--- src/rtl/sequential_div_8bit_pkg.sv ---
// sequential_div_8bit_pkg: shared FSM state encodings for the sequential divider
package sequential_div_8bit_pkg;
    typedef enum logic [1:0] {
        S_IDLE = 2'd0,
        S_RUN  = 2'd1,
        S_DONE = 2'd2
    } state_t;
endpackage

--- src/rtl/div_trial_sub.sv ---
// div_trial_sub: combinational trial subtractor a-b computed as a+~b+1, borrow is the result MSB
module div_trial_sub #(
    parameter int W = 9
) (
    input  logic [W-1:0] a,
    input  logic [W-1:0] b,
    output logic [W-2:0] diff,
    output logic         borrow
);
    assign {borrow, diff} = a + ~b + W'(1);
endmodule

--- src/rtl/sequential_div_8bit.sv ---
// sequential_div_8bit: multi-cycle unsigned restoring divider, one quotient bit per clock
module sequential_div_8bit
    import sequential_div_8bit_pkg::*;
#(
    parameter int WIDTH = 8
) (
    input  logic             clk,
    input  logic             reset,
    input  logic             start,
    input  logic [WIDTH-1:0] dividend,
    input  logic [WIDTH-1:0] divisor,
    output logic             busy,
    output logic             done,
    output logic [WIDTH-1:0] quotient,
    output logic [WIDTH-1:0] remainder,
    output logic             div_by_zero
);
    localparam int CW = $clog2(WIDTH + 1);

    state_t           state, nxt;
    logic [WIDTH-1:0] r, q, d, diff, r_nx, q_nx;
    logic [WIDTH:0]   rs;
    logic [CW-1:0]    count;
    logic             borrow, last, accept, dz_in;

    assign rs     = {r, q[WIDTH-1]};
    assign last   = count == CW'(WIDTH - 1);
    assign accept = state == S_IDLE && start;
    assign dz_in  = divisor == '0;
    assign q_nx   = {q[WIDTH-2:0], ~borrow};
    assign r_nx   = borrow ? rs[WIDTH-1:0] : diff;

    div_trial_sub #(.W(WIDTH + 1)) u_sub (
        .a      (rs),
        .b      ({1'b0, d}),
        .diff   (diff),
        .borrow (borrow)
    );

    // state register
    always_ff @(posedge clk) begin
        if (reset) state <= S_IDLE;
        else       state <= nxt;
    end

    // next state: a zero divisor skips RUN, unused encodings fall back to IDLE
    always_comb begin
        nxt = S_IDLE;
        nxt = (state == S_IDLE) ? (start ? (dz_in ? S_DONE : S_RUN) : S_IDLE) :
              (state == S_RUN)  ? (last ? S_DONE : S_RUN) : S_IDLE;
    end

    // datapath iteration and registered outputs, results load only on entry to DONE
    always_ff @(posedge clk) begin
        if (reset) begin
            r           <= '0;
            q           <= '0;
            d           <= '0;
            count       <= '0;
            busy        <= 1'b0;
            done        <= 1'b0;
            quotient    <= '0;
            remainder   <= '0;
            div_by_zero <= 1'b0;
        end else begin
            busy <= nxt == S_RUN;
            done <= nxt == S_DONE;
            if (accept) begin
                q     <= dividend;
                d     <= divisor;
                r     <= '0;
                count <= '0;
                if (dz_in) begin
                    quotient    <= '1;
                    remainder   <= dividend;
                    div_by_zero <= 1'b1;
                end
            end else if (state == S_RUN) begin
                r     <= r_nx;
                q     <= q_nx;
                count <= count + CW'(1);
                if (last) begin
                    quotient    <= q_nx;
                    remainder   <= r_nx;
                    div_by_zero <= 1'b0;
                end
            end
        end
    end
endmodule

--- config.mk ---
export PLATFORM = asap7
export DESIGN_NAME = sequential_div_8bit
export DESIGN_NICKNAME = d
export VERILOG_FILES = /design/src/rtl/sequential_div_8bit_pkg.sv /design/src/rtl/div_trial_sub.sv /design/src/rtl/sequential_div_8bit.sv
export SDC_FILE = /design/constraint.sdc
export NUM_CORES = 1
export LEC_CHECK = 0
export BUFFER_PORTS_ARGS = -buffer_cell BUFx2_ASAP7_75t_R
export CORE_MARGIN = 1
export CORE_UTILIZATION = 30
export CORNER = BC
export CTS_CLUSTER_DIAMETER = 30
export DETAILED_ROUTE_END_ITERATION = 10
export PLACE_DENSITY_LB_ADDON = 0.1
export SYNTH_ARGS = -nofsm -noshare
export SYNTH_HDL_FRONTEND = slang
export SYNTH_SLANG_ARGS = --single-unit
--- constraint.sdc ---
# times in ps, capacitances in fF
create_clock -name clk -period 290 [get_ports clk]
set_clock_uncertainty 5 [all_clocks]
set_input_delay 0 -clock clk [delete_from_list [all_inputs] [get_ports clk]]
set_output_delay 0 -clock clk [all_outputs]
set_load 2 [all_outputs]
======== Word level (Yosys, flattened, before mapping) ========
Cells that the tools add are included.
storage, ports and cells
  memory bits (writable) .................. 0
  ROM bits ................................ 0
  bits in latches ......................... 0
  word-level logic and storage cells ...... 47
  bits of input ports ..................... 19
  flip-flop bits (word level) ............. 49
  memories kept ........................... 0
operators by class
  shifts and indexed selects .............. 0
  divide/modulo/power cells ............... 0
  equal/unequal tests ..................... 5
  muxes and demuxes ....................... 20
  add/sub/neg operators ................... 3
  $lt $le $gt $ge ......................... 0
  reduce and logical (&&, ||, !) cells .... 7
  bitwise gates (word level) .............. 2
  multipliers ............................. 0
operators by type and width
  cell                                                   count
  two-way mux 8 bit                                      11
  two-way mux 2 bit                                      5
  adder 9 x 1 -> 9 bit, second input constant            1
  adder 9 bit                                            1
  inverter 8 -> 9 bit                                    1
  logical NOT 8 bit                                      1
  adder 4 x 1 -> 4 bit, second input constant            1
  equality test 2 x 1 -> 1 bit, second input constant    2
  equality test 4 x 3 -> 1 bit, second input constant    1
  two-way mux 1 bit                                      4
  nonzero test 2 bit                                     2
  AND reduction 3 bit                                    1
  equality test 2 bit, second input constant             1
  logical NOT 2 bit                                      1
  inequality test 2 x 1 -> 1 bit, second input constant  1
  OR reduction 2 bit                                     1
  logical AND 1 bit                                      1
  inverter 1 bit                                         1

======== Depth between registers and ports, before layout ========
Gate-level depths: netlist of run 1.
  depth in word-level cells ............... 7
  gate-level depth with buffers ........... 12
  gate-level depth less buffers ........... 12

======== By module ========
From an unflattened synthesis of run 1, not the netlist that was laid out.
unflattened totals
  cells, all modules ...................... 334
  area, all modules ....................... 42.297 um^2
modules (own cells, without submodules)
  module               cells an instance  area each (um^2)  seq. area each (um^2)  instances
  sequential_div_8bit  268                34.861            13.705                 1
  div_trial_sub        66                 7.436             0.000                  1

======== Worst setup path before layout of run 1 ========
Ideal clock, no wire load.
  path kind ............................... register to register
  start point ............................. register q[7]
  end point ............................... register remainder[7]
  setup time .............................. 10.1 ps
  setup slack ............................. 10.3 ps
  stages on the path, launching flop included .. 12
  arrival time ............................ 264.6 ps
  path buffers ............................ 0
  period minus slack after synthesis ...... 279.7 ps
  cell sequence ........................... DFFHQNx1 AND2x2 FAx1 INVx1 FAx1 AO21x1 AO221x2 NAND2x1 XNOR2x2 AND4x1 OR4x1 OA211x2
between the ends
  longest elaborated chain between the ends .. 6
ends and longest elaborated chain
  item                      RTL line                   RTL
  start: declaration        sequential_div_8bit.sv:21  logic [WIDTH-1:0] r, q, d, diff, r_nx, q_nx;
  start signal: assignment  sequential_div_8bit.sv:69  q <= dividend;
  start signal: assignment  sequential_div_8bit.sv:80  q <= q_nx;
  adder 9 bit               div_trial_sub.sv:10        assign {borrow, diff} = a + ~b + W'(1);
  adder 9 x 1 -> 9 bit      div_trial_sub.sv:10
  two-way mux 8 bit         sequential_div_8bit.sv:31  assign r_nx = borrow ? rs[WIDTH-1:0] : diff;
  two-way mux 8 bit         sequential_div_8bit.sv:82  if (last) begin
  two-way mux 8 bit         sequential_div_8bit.sv:78  end else if (state == S_RUN) begin
  two-way mux 8 bit         sequential_div_8bit.sv:68  if (accept) begin
  end signal: assignment    sequential_div_8bit.sv:75  remainder <= dividend;
  end signal: assignment    sequential_div_8bit.sv:84  remainder <= r_nx;
  end: declaration          sequential_div_8bit.sv:15  output logic [WIDTH-1:0] remainder,
Every way passes these cells. The select of a mux whose other input is x is not followed.
A chain may end at the register's enable or synchronous reset.

======== Worst setup path in the final report of run 1 ========
  start point ............................. register d[0]
  end point ............................... register remainder[7]
between the ends
  longest elaborated chain between the ends .. 7
ends and longest elaborated chain
  item                      RTL line                   RTL
  start: declaration        sequential_div_8bit.sv:21
  start signal: assignment  sequential_div_8bit.sv:70  d <= divisor;
  inverter 8 -> 9 bit       div_trial_sub.sv:10
  adder 9 bit               div_trial_sub.sv:10
  adder 9 x 1 -> 9 bit      div_trial_sub.sv:10
  two-way mux 8 bit         sequential_div_8bit.sv:31
  two-way mux 8 bit         sequential_div_8bit.sv:82
  two-way mux 8 bit         sequential_div_8bit.sv:78
  two-way mux 8 bit         sequential_div_8bit.sv:68
Every way passes these cells. The select of a mux whose other input is x is not followed.

==> results.tsv, run 1 <==
metric	value	unit
r2r_cells	12	
synth_flop_cell	DFFHQNx1	
hold_viol	0	
drc	0	
fin_tns_setup	0	ps
start_util	0.304	
drt_iter0_markers	66	
whs_path_depth	5	
grt_pass1_vias	2748	
max_freq	3.70	GHz
num_vias	2808	
pin_count	38	
root_buffer	BUFx4	
endpoint_kind	register	
top_signal_layer_used	M5	
drv_cap	0	
post_dp_cell_area	42.5	um^2
worstSetupStartpointType	register	
clkLatencyLatePin	44	ps
yosys_warnings	1	
crit_path_max_fanout	3	
arrival	308	ps
synthCells	295	
path_class	register to register	
power_density	17400	nW/um^2
n_antenna_cell	0	
drive_gt1_frac	0.471	
ys_seq_area_frac	0.367	
yosysTopAreaCell	DFFHQNx1	
avgSynthCellArea	0.127	um^2
period_minus_slack	270	ps
synth_common_cells	INVx1, DFFHQNx1, OA211x2	
synth_top_area_frac	0.367	
via_per_inst	6.13	
first_pass_iters	4	
slew_headroom	0.682	
leakage	28.8	nW
synth-adder-area-share	0.0250	
place_inst	413	
route.m3.wl	404	um
grt.total_usage	0.0606	
clk_path_buf_depth	2	
grt_pass1_wl	1.33	mm
fill_cells	626	
grt-ovfl-total	0	
grt_max_degree	29	
synth.most_common_cell	INVx1	
critPathLaunch	d[0]	
rsz0062_at_grt	no	
synth_comb_area_leader	compound AO/OA/AOI/OAI gates	
dpl_worst_slack	14.6	ps
cts_tree	built	
stdcell_area	46.2	um^2
cts_made_buffers	5	
synthesis.nets	316	
die_x	13.2	um
port_buffers	37	
cts_max_level	2	
dr_wl_m4	43	um
instances_no_fill	458	
setup_viol	0	
synth-xor-area-share	0.0659	
vdd_drop_max	6.25	mV
place_congestion	0.508	
coreArea	123	um^2
die_y	13.2	um
nNetsFinal	397	
syn-cell-area	37.4	um^2
worstPathRequired	328	ps
wl_m2	358	um
worst_slack	20.1	ps
finalCritPeriodShare	0.931	
hp-start	divisor[7]	
totalWireLength	830	um
clk_pin_slew	20	ps
syn_to_final_growth	23.5	%
clock_sinks	47	
synthTopCellsByArea	DFFHQNx1, OA211x2, INVx1, XNOR2x2, AND2x2	
die_area	173	um^2
synth_compound_area_frac	0.242	
synth_seq_cells	47	
ant_nets	0	
status	finished, final reports clean	
async_flop_share	0	
cts_resized	0	
avgRoutedWirePerCell	1.81	um
rows	41	
hpwlAfterDp	609	um
yosys.area_share.simple	0.207	
worstMarginPinSlew	102	ps
min_path_type	input port to register	
slew_violations	0	
ys_types	32	
worstReg2RegStart	d[0]	
==> where the power goes <==
part           switching, W  leakage [nW]  internal, W
registers         0.0000200          7.62     0.000291
logic              0.000157          20.5     0.000182
clock network     0.0000823         0.696    0.0000731
total              0.000259          28.8     0.000546
==> cell families after synthesis <==
kind of cell	count (synthesis)
and+or+nand+nor	86
AOI/OAI and AO/OA	76
buffers and inverters	65
DFF	47
xor gates and xnor gates	15
adders and majority gates	6
==> stage by stage <==
stage	util	power, W	hold slack, ps
after CTS	0.375	0.000812	5.26
after global placement	0.345	0.000649	18.6
final	0.375	0.000805	6.71
after global routing	0.375	0.000835	4.81
after detailed placement	0.345	0.000649	18.7
after floorplan	-	0.000593	0.971
==> path summary, 6_finish.rpt <==
path | to | slack, ps
worst max-delay path | remainder[7] | 20
worst min-delay path | d[7] | 7
worst min register to register | count[2] | 39
worst max register to register | remainder[7] | 20
==> cell type report <==
type	count	area [um^2]	share of cell area
inverter	49	2.14	0.0464
sequential	47	13.7	0.297
clock buffer	7	0.860	0.0186
tap	82	2.39	0.0518
multi-input combinational	183	20.2	0.437
timing repair buffer	90	6.90	0.149
==> timing repair <==
item | 4_1_cts | 5_1_grt
hold buffers | 38 | 0
hold endpoints to repair | 24 | 0
setup buffers | 0 | 0
==> state kept, by name, summed over array words and instances (netlist names) <==
| register | flops |
|---|---|
| count | 4 |
| d | 8 |
| div_by_zero | 1 |
| q | 8 |
| quotient | 8 |
| r | 8 |
| remainder | 8 |
| state | 2 |
==> placed cells by master (no fill, tap or decap), types with 5 or more instances in the layout <==
cell	Yosys	routed
AND3x1	10	10
AO21x1	15	15
BUFx2	13	75
XNOR2x2	10	10
INVx1	49	49
BUFx4	0	5
NOR2x1	9	9
AO32x1	5	5
DFFHQNx1	47	47
OA21x2	6	6
OR4x1	5	5
NAND2x1	13	13
AND2x2	18	18
OAI21x1	5	5
OA211x2	29	29
AO221x1	6	6
OR3x1	17	17
OR2x2	7	7
BUFx3	0	13
==> per-layer routing <==
| layer | GRT usage | vias to the layer above |
|---|---|---|
| M7 | 0 | - |
| M6 | 0 | 0 |
| M3 | 0.124 | 92 |
| M5 | 0.0214 | 0 |
| M2 | 0.133 | 1526 |
| M4 | 0.0173 | 27 |
| M1 | - | 1163 |
==> critical path, cell delays in order (launching register included) <==
cell	delay, ps
DFFHQNx1	36
INVx1	9
AND2x2	16
FAx1	17
INVx1	15
FAx1	20
AO21x1	22
AO221x2	25
NAND2x1	10
XNOR2x2	28
AND4x1	14
OR4x1	25
OA211x2	25
No activity file was read; power rests on OpenSTA's default activity.
==> inputs of run 2 (changes only) <==
--- a/config.mk
+++ b/config.mk
@@ -14,4 +14,6 @@
 export PLACE_DENSITY_LB_ADDON = 0.1
 export SYNTH_ARGS = -nofsm -noshare
 export SYNTH_HDL_FRONTEND = slang
+export SYNTH_HIERARCHICAL = 1
+export SYNTH_MINIMUM_KEEP_SIZE = 0
 export SYNTH_SLANG_ARGS = --single-unit
==> results.tsv, run 2 <==
metric	value	unit	change
status	finished, final reports clean		unchanged
hold_end	q[3]		was d[7]
whs_path_depth	3		was 5
yosysTopAreaCell	DFFHQNx1		unchanged
pin_count	38		unchanged
max_freq	3.59	GHz	was 3.70 GHz
num_vias	2906		was 2808
cts_made_buffers	5		unchanged
rr_endpoint	remainder[1]		was remainder[7]
route.m3.wl	396	um	was 404 um
coreArea	137	um^2	was 123 um^2
async_flop_share	0		unchanged
worstPathRequired	323	ps	was 328 ps
die_y	13.9	um	was 13.2 um
syn_to_final_growth	18.4	%	was 23.5%
cts_max_level	2		unchanged
syn-cell-area	42.3	um^2	was 37.4 um^2
crit_path_max_fanout	9		was 3
power_density	14100	nW/um^2	was 17400 nW/um^2
synthTopCellsByArea	DFFHQNx1, INVx1, OA211x2, OA31x2, OA21x2		was DFFHQNx1, OA211x2, INVx1, XNOR2x2, AND2x2
synthCells	334		was 295
synth_top_area_frac	0.324		was 0.367
synth_common_cells	INVx1, DFFHQNx1, OA21x2		was INVx1, DFFHQNx1, OA211x2
r2r_cells	13		was 12
die_area	192	um^2	was 173 um^2
rrSetupSlack	11	ps	was 20 ps
synth_flop_cell	DFFHQNx1		unchanged
n_antenna_cell	0		unchanged
worstSetupStartpointType	register		unchanged
grt_max_degree	26		was 29
drv_cap	0		unchanged
ys_seq_area_frac	0.324		was 0.367
ant_nets	0		unchanged
final_common_cell	BUFx2		unchanged
wl_m2	413	um	was 358 um
drc	0		unchanged
fin_tns_setup	0	ps	unchanged
grt_pass1_vias	2840		was 2748
synth.most_common_cell	INVx1		unchanged
clk_path_buf_depth	2		unchanged
arrival	311	ps	was 308 ps
cts_setup_buffers	0		unchanged
port_buffers	37		unchanged
final_cell_mix	BUFx2, INVx1, DFFHQNx1		unchanged
grt.total_usage	0.0576		was 0.0606
start_util	0.308		was 0.304
clk_pin_slew	21	ps	was 20 ps
slew_violations	0		unchanged
rsz0062_at_grt	no		unchanged
via_per_inst	5.98		was 6.13
setup_viol	0		unchanged
slew_headroom	0.704		was 0.682
clkLatencyLatePin	45	ps	was 44 ps
die_x	13.9	um	was 13.2 um
drt_iter0_markers	38		was 66
avgRoutedWirePerCell	1.80	um	was 1.81 um
endpoint_kind	register		unchanged
place_inst	449		was 413
cts_tree	built		unchanged
clock_sinks	47		unchanged
root_buffer	BUFx4		unchanged
worstMarginPinSlew	94.6	ps	was 102 ps
path_class	register to register		unchanged
nNetsFinal	419		was 397
grt_pass1_wl	1.39	mm	was 1.33 mm
period_minus_slack	279	ps	was 270 ps
yosys_warnings	33		was 1
grt-ovfl-total	0		unchanged
drive_gt1_frac	0.528		was 0.471
worstReg2RegStart	d[0]		unchanged
leakage	32.5	nW	was 28.8 nW
vdd_drop_max	4.44	mV	was 6.25 mV
min_path_type	input port to register		unchanged
hpwlAfterDp	659	um	was 609 um
instances_no_fill	486		was 458
ys_types	34		was 32
rows	43		was 41
synthesis.nets	354		was 316
multi_input_area	24.2	um^2	was 20.2 um^2
hp-start	start		was divisor[7]
place_congestion	0.524		was 0.508
dr_wl_m4	36	um	was 43 um
synth_seq_cells	47		unchanged
seq_area	13.7	um^2	unchanged
first_pass_iters	3		was 4
fill_cells	677		was 626
finalCritPeriodShare	0.961		was 0.931
avgSynthCellArea	0.127	um^2	about the same
top_signal_layer_used	M5		unchanged
totalWireLength	875	um	was 830 um
hold_viol	0		unchanged
[run 2: cell families (layout without fill, tap and decap cells)]
logic type               count (synthesis)  count (layout)  synth area share
AND/OR/NAND/NOR                        100             100             0.221
other                                    1               1           0.00103
buffers and inverters                   78             144             0.103
AO/OA/AOI/OAI                           88              88             0.276
XOR/XNOR                                15              15            0.0579
adder cells (fa/ha/maj)                  5               5            0.0172
flip-flops                              47              47             0.324
[run 2: worst max path at each step]
| stage | start | cells past startpoint | endpoint |
|---|---|---|---|
| 2_1_floorplan | d[0] | 14 | remainder[1] |
| 3_3_place_gp | d[0] | 13 | remainder[2] |
| 3_5_place_dp | d[0] | 13 | remainder[2] |
| 4_1_cts | d[0] | 13 | remainder[2] |
| 5_1_grt | d[0] | 13 | remainder[2] |
| 6_report | d[0] | 13 | remainder[1] |
[run 2: power by group]
part,switching [W],internal [W]
clock,0.0000859,0.000115
sequential,0.00000646,0.000259
combinational,0.000108,0.000130
total,0.000200,0.000504
[run 2: final cells by class]
type | count | area share
Multi-Input combinational cell | 208 | 0.483
Tie cell | 1 | 0.000874
Inverter | 60 | 0.0533
Timing Repair Buffer | 76 | 0.114
Clock buffer | 8 | 0.0250
Sequential cell | 47 | 0.274
Tap cell | 86 | 0.0501
[run 2: critical path: stages (launching register included)]
cell,delay (ps)
DFFHQNx1,36
INVx1,13
INVx1,15
NOR2x1,13
FAx1,18
INVx1,12
MAJx2,20
AOI211x1,18
OR4x1,28
AO221x1,26
INVx3,13
AND2x2,19
OA31x2,19
AO31x2,15
[run 2: per-stage QoR]
stage	hold WS, ps	instance area [um^2]	total power (W)	util	setup slack (ps)
finish	3.48	50.1	0.000704	0.365	11.2
global route	2.80	50.1	0.000728	0.365	0.266
CTS	2.09	50.1	0.000711	0.365	9.96
detailed placement	3.70	46.7	0.000507	0.340	6.75
global placement	4.00	46.7	0.000507	0.340	9.22
floorplan	-9.74	42.3	0.000479	-	2.27
[run 2: what timing repair did]
action / 4_1_cts / 5_1_grt
hold endpoints to repair: 17 / 0
gates resized for setup: 0 / 0
hold buffers: 29 / 0
[run 2: per-layer routing]
| layer | up-vias | global-route usage |
|---|---|---|
| M5 | 0 | 0.0233 |
| M7 | - | 0 |
| M3 | 95 | 0.109 |
| M1 | 1231 | - |
| M4 | 24 | 0.0152 |
| M2 | 1556 | 0.135 |
| M6 | 0 | 0 |
==> inputs of run 3 (changes only) <==
--- a/config.mk
+++ b/config.mk
@@ -12,6 +12,7 @@
 export CTS_CLUSTER_DIAMETER = 30
 export DETAILED_ROUTE_END_ITERATION = 10
 export PLACE_DENSITY_LB_ADDON = 0.1
+export REMOVE_ABC_BUFFERS = 1
 export SYNTH_ARGS = -nofsm -noshare
 export SYNTH_HDL_FRONTEND = slang
 export SYNTH_HIERARCHICAL = 1
==> results.tsv, run 3 (synthesis gave the netlist of run 2 again) <==
metric	value	unit	change
p_seq_frac	0.410		was 0.377
place_congestion	0.553		was 0.524
period_minus_slack	270	ps	was 279 ps
power.switching	0.000196	W	was 0.000200 W
endpoint_kind	register		unchanged
drv_cap	0		unchanged
ant_nets	0		unchanged
syn_to_final_growth	17.5	%	was 18.4%
grt_pass1_wl	1.37	mm	was 1.39 mm
status	finished, final reports clean		unchanged
finalCritPeriodShare	0.931		was 0.961
whs	2.12	ps	was 3.48 ps
die_y	13.9	um	unchanged
rows	43		unchanged
min_path_type	input port to register		unchanged
slew_headroom	0.666		was 0.704
die_area	192	um^2	unchanged
worstMarginPinSlew	107	ps	was 94.6 ps
leakage	32.1	nW	was 32.5 nW
die_x	13.9	um	unchanged
drt_iter0_markers	53		was 38
avgRoutedWirePerCell	1.75	um	was 1.80 um
worstPathRequired	322	ps	was 323 ps
n_antenna_cell	0		unchanged
route.m3.wl	385	um	was 396 um
final_cell_mix	BUFx2, INVx1, DFFHQNx1		unchanged
fin_tns_setup	0	ps	unchanged
pin_count	38		unchanged
p_int	0.000453	W	was 0.000504 W
setup_viol	0		unchanged
final_common_cell	BUFx2		unchanged
coreArea	137	um^2	unchanged
cts_tree	built		unchanged
path_class	register to register		unchanged
crit_path_cell_trace	INVx1, INVx1, NOR2x1, FAx1, INVx1, MAJx2, AOI211x1, OR4x1, AO221x1, INVx2, AND2x2, OA31x2, AO31x2		was INVx1, INVx1, NOR2x1, FAx1, INVx1, MAJx2, AOI211x1, OR4x1, AO221x1, INVx3, AND2x2, OA31x2, AO31x2
clock_sinks	47		unchanged
seq_area	13.7	um^2	unchanged
cts_max_level	2		unchanged
p_total	0.000649	W	was 0.000704 W
wl_m2	390	um	was 413 um
num_vias	2961		was 2906
grt-ovfl-total	0		unchanged
clk_path_buf_depth	2		unchanged
drive_gt1_frac	0.529		was 0.528
clkPwrFrac	0.223		was 0.285
crit_path_max_fanout	9		unchanged
port_buffers	37		unchanged
power_switching_share	0.302		was 0.284
root_buffer	BUFx4		unchanged
grt_pass1_vias	2782		was 2840
totalWireLength	854	um	was 875 um
crit_path_frequent_cell	INVx1		unchanged
cts_made_buffers	5		unchanged
arrival	302	ps	was 311 ps
clk_pin_slew	20	ps	was 21 ps
multi_input_area	24.2	um^2	unchanged
max_freq	3.70	GHz	was 3.59 GHz
hold_viol	0		unchanged
power_density	13000	nW/um^2	was 14100 nW/um^2
nNetsFinal	420		was 419
p_comb_frac	0.368		was 0.338
drc	0		unchanged
grt_max_degree	26		unchanged
hp-start	reset		was start
worstReg2RegStart	d[0]		unchanged
path_delay_family	compound AO/OA/AOI/OAI gates		unchanged
dr_wl_m4	58	um	was 36 um
start_util	0.308		unchanged
final_util	0.362		was 0.365
hpwlAfterDp	639	um	was 659 um
rsz0062_at_grt	no		unchanged
fill_cells	673		was 677
top_signal_layer_used	M5		unchanged
critPathLaunch	d[0]		unchanged
place_inst	451		was 449
first_pass_iters	2		was 3
critical-path-max-stage-delay	36	ps	about the same
crit_buf_inv	4		unchanged
worstSetupStartpointType	register		unchanged
clkLatencyLatePin	44	ps	was 45 ps
vdd_drop_max	2.90	mV	was 4.44 mV
critPathSlowestCell	DFFHQNx1		unchanged
via_per_inst	6.08		was 5.98
instances_no_fill	487		was 486
slew_violations	0		unchanged
grt.total_usage	0.0561		was 0.0576
## run 3: changes by cell type in the layout (fill, tap and decap cells not counted), sizes merged
cell,previous run,this run
BUF,84,85
## run 3: cell type report
cell class                 count  share of cell area
clock buffer                   8              0.0164
tap                           86              0.0504
timing repair buffer          77               0.116
inverter                      60              0.0534
multi-input combinational    208               0.487
sequential                    47               0.276
tie                            1            0.000880
## run 3: final timing paths
check	to	slack, ps	cells after the start
worst max-delay path	remainder[1]	20	13
worst min-delay path	div_by_zero	2	6
worst max register to register	remainder[1]	20	13
worst min register to register	quotient[5]	41	2
## run 3: metal layers
metal	vias up	GRT usage
M2	1596	0.131
M6	0	0
M3	112	0.107
M7	-	0
M1	1232	-
M4	21	0.0215
M5	0	0.0146
## run 3: power groups by stage
stage          sequential, W  combinational [W]  clock, W
3_5_place_dp        0.000275           0.000231         0
2_1_floorplan       0.000275           0.000198         0
6_report            0.000266           0.000238  0.000144
3_3_place_gp        0.000275           0.000231         0
4_1_cts             0.000266           0.000240  0.000148
5_1_grt             0.000266           0.000250  0.000156
## run 3: metrics by stage
step | cell area [um^2] | worst slack (ps)
global route | 49.7 | 5.84
global placement | 46.8 | 10.3
detailed placement | 46.8 | 7.72
floorplan | 40.6 | -10.3
CTS | 49.7 | 9.51
finish | 49.7 | 20.1
## run 3: what timing repair did
action / in CTS / in global routing
gates resized for setup: 0 / 1
endpoints found under the setup margin: 0 / 7
hold buffers: 28 / 0
endpoints found under the hold margin: 17 / 0
setup buffers: 0 / 0
## run 3: worst reg2reg max path: stages, from the launching register on
cell      delay (ps)
DFFHQNx1          36
INVx1              9
INVx1             10
NOR2x1            11
FAx1              18
INVx1             12
MAJx2             20
AOI211x1          18
OR4x1             28
AO221x1           25
INVx2             15
AND2x2            21
OA31x2            19
AO31x2            15
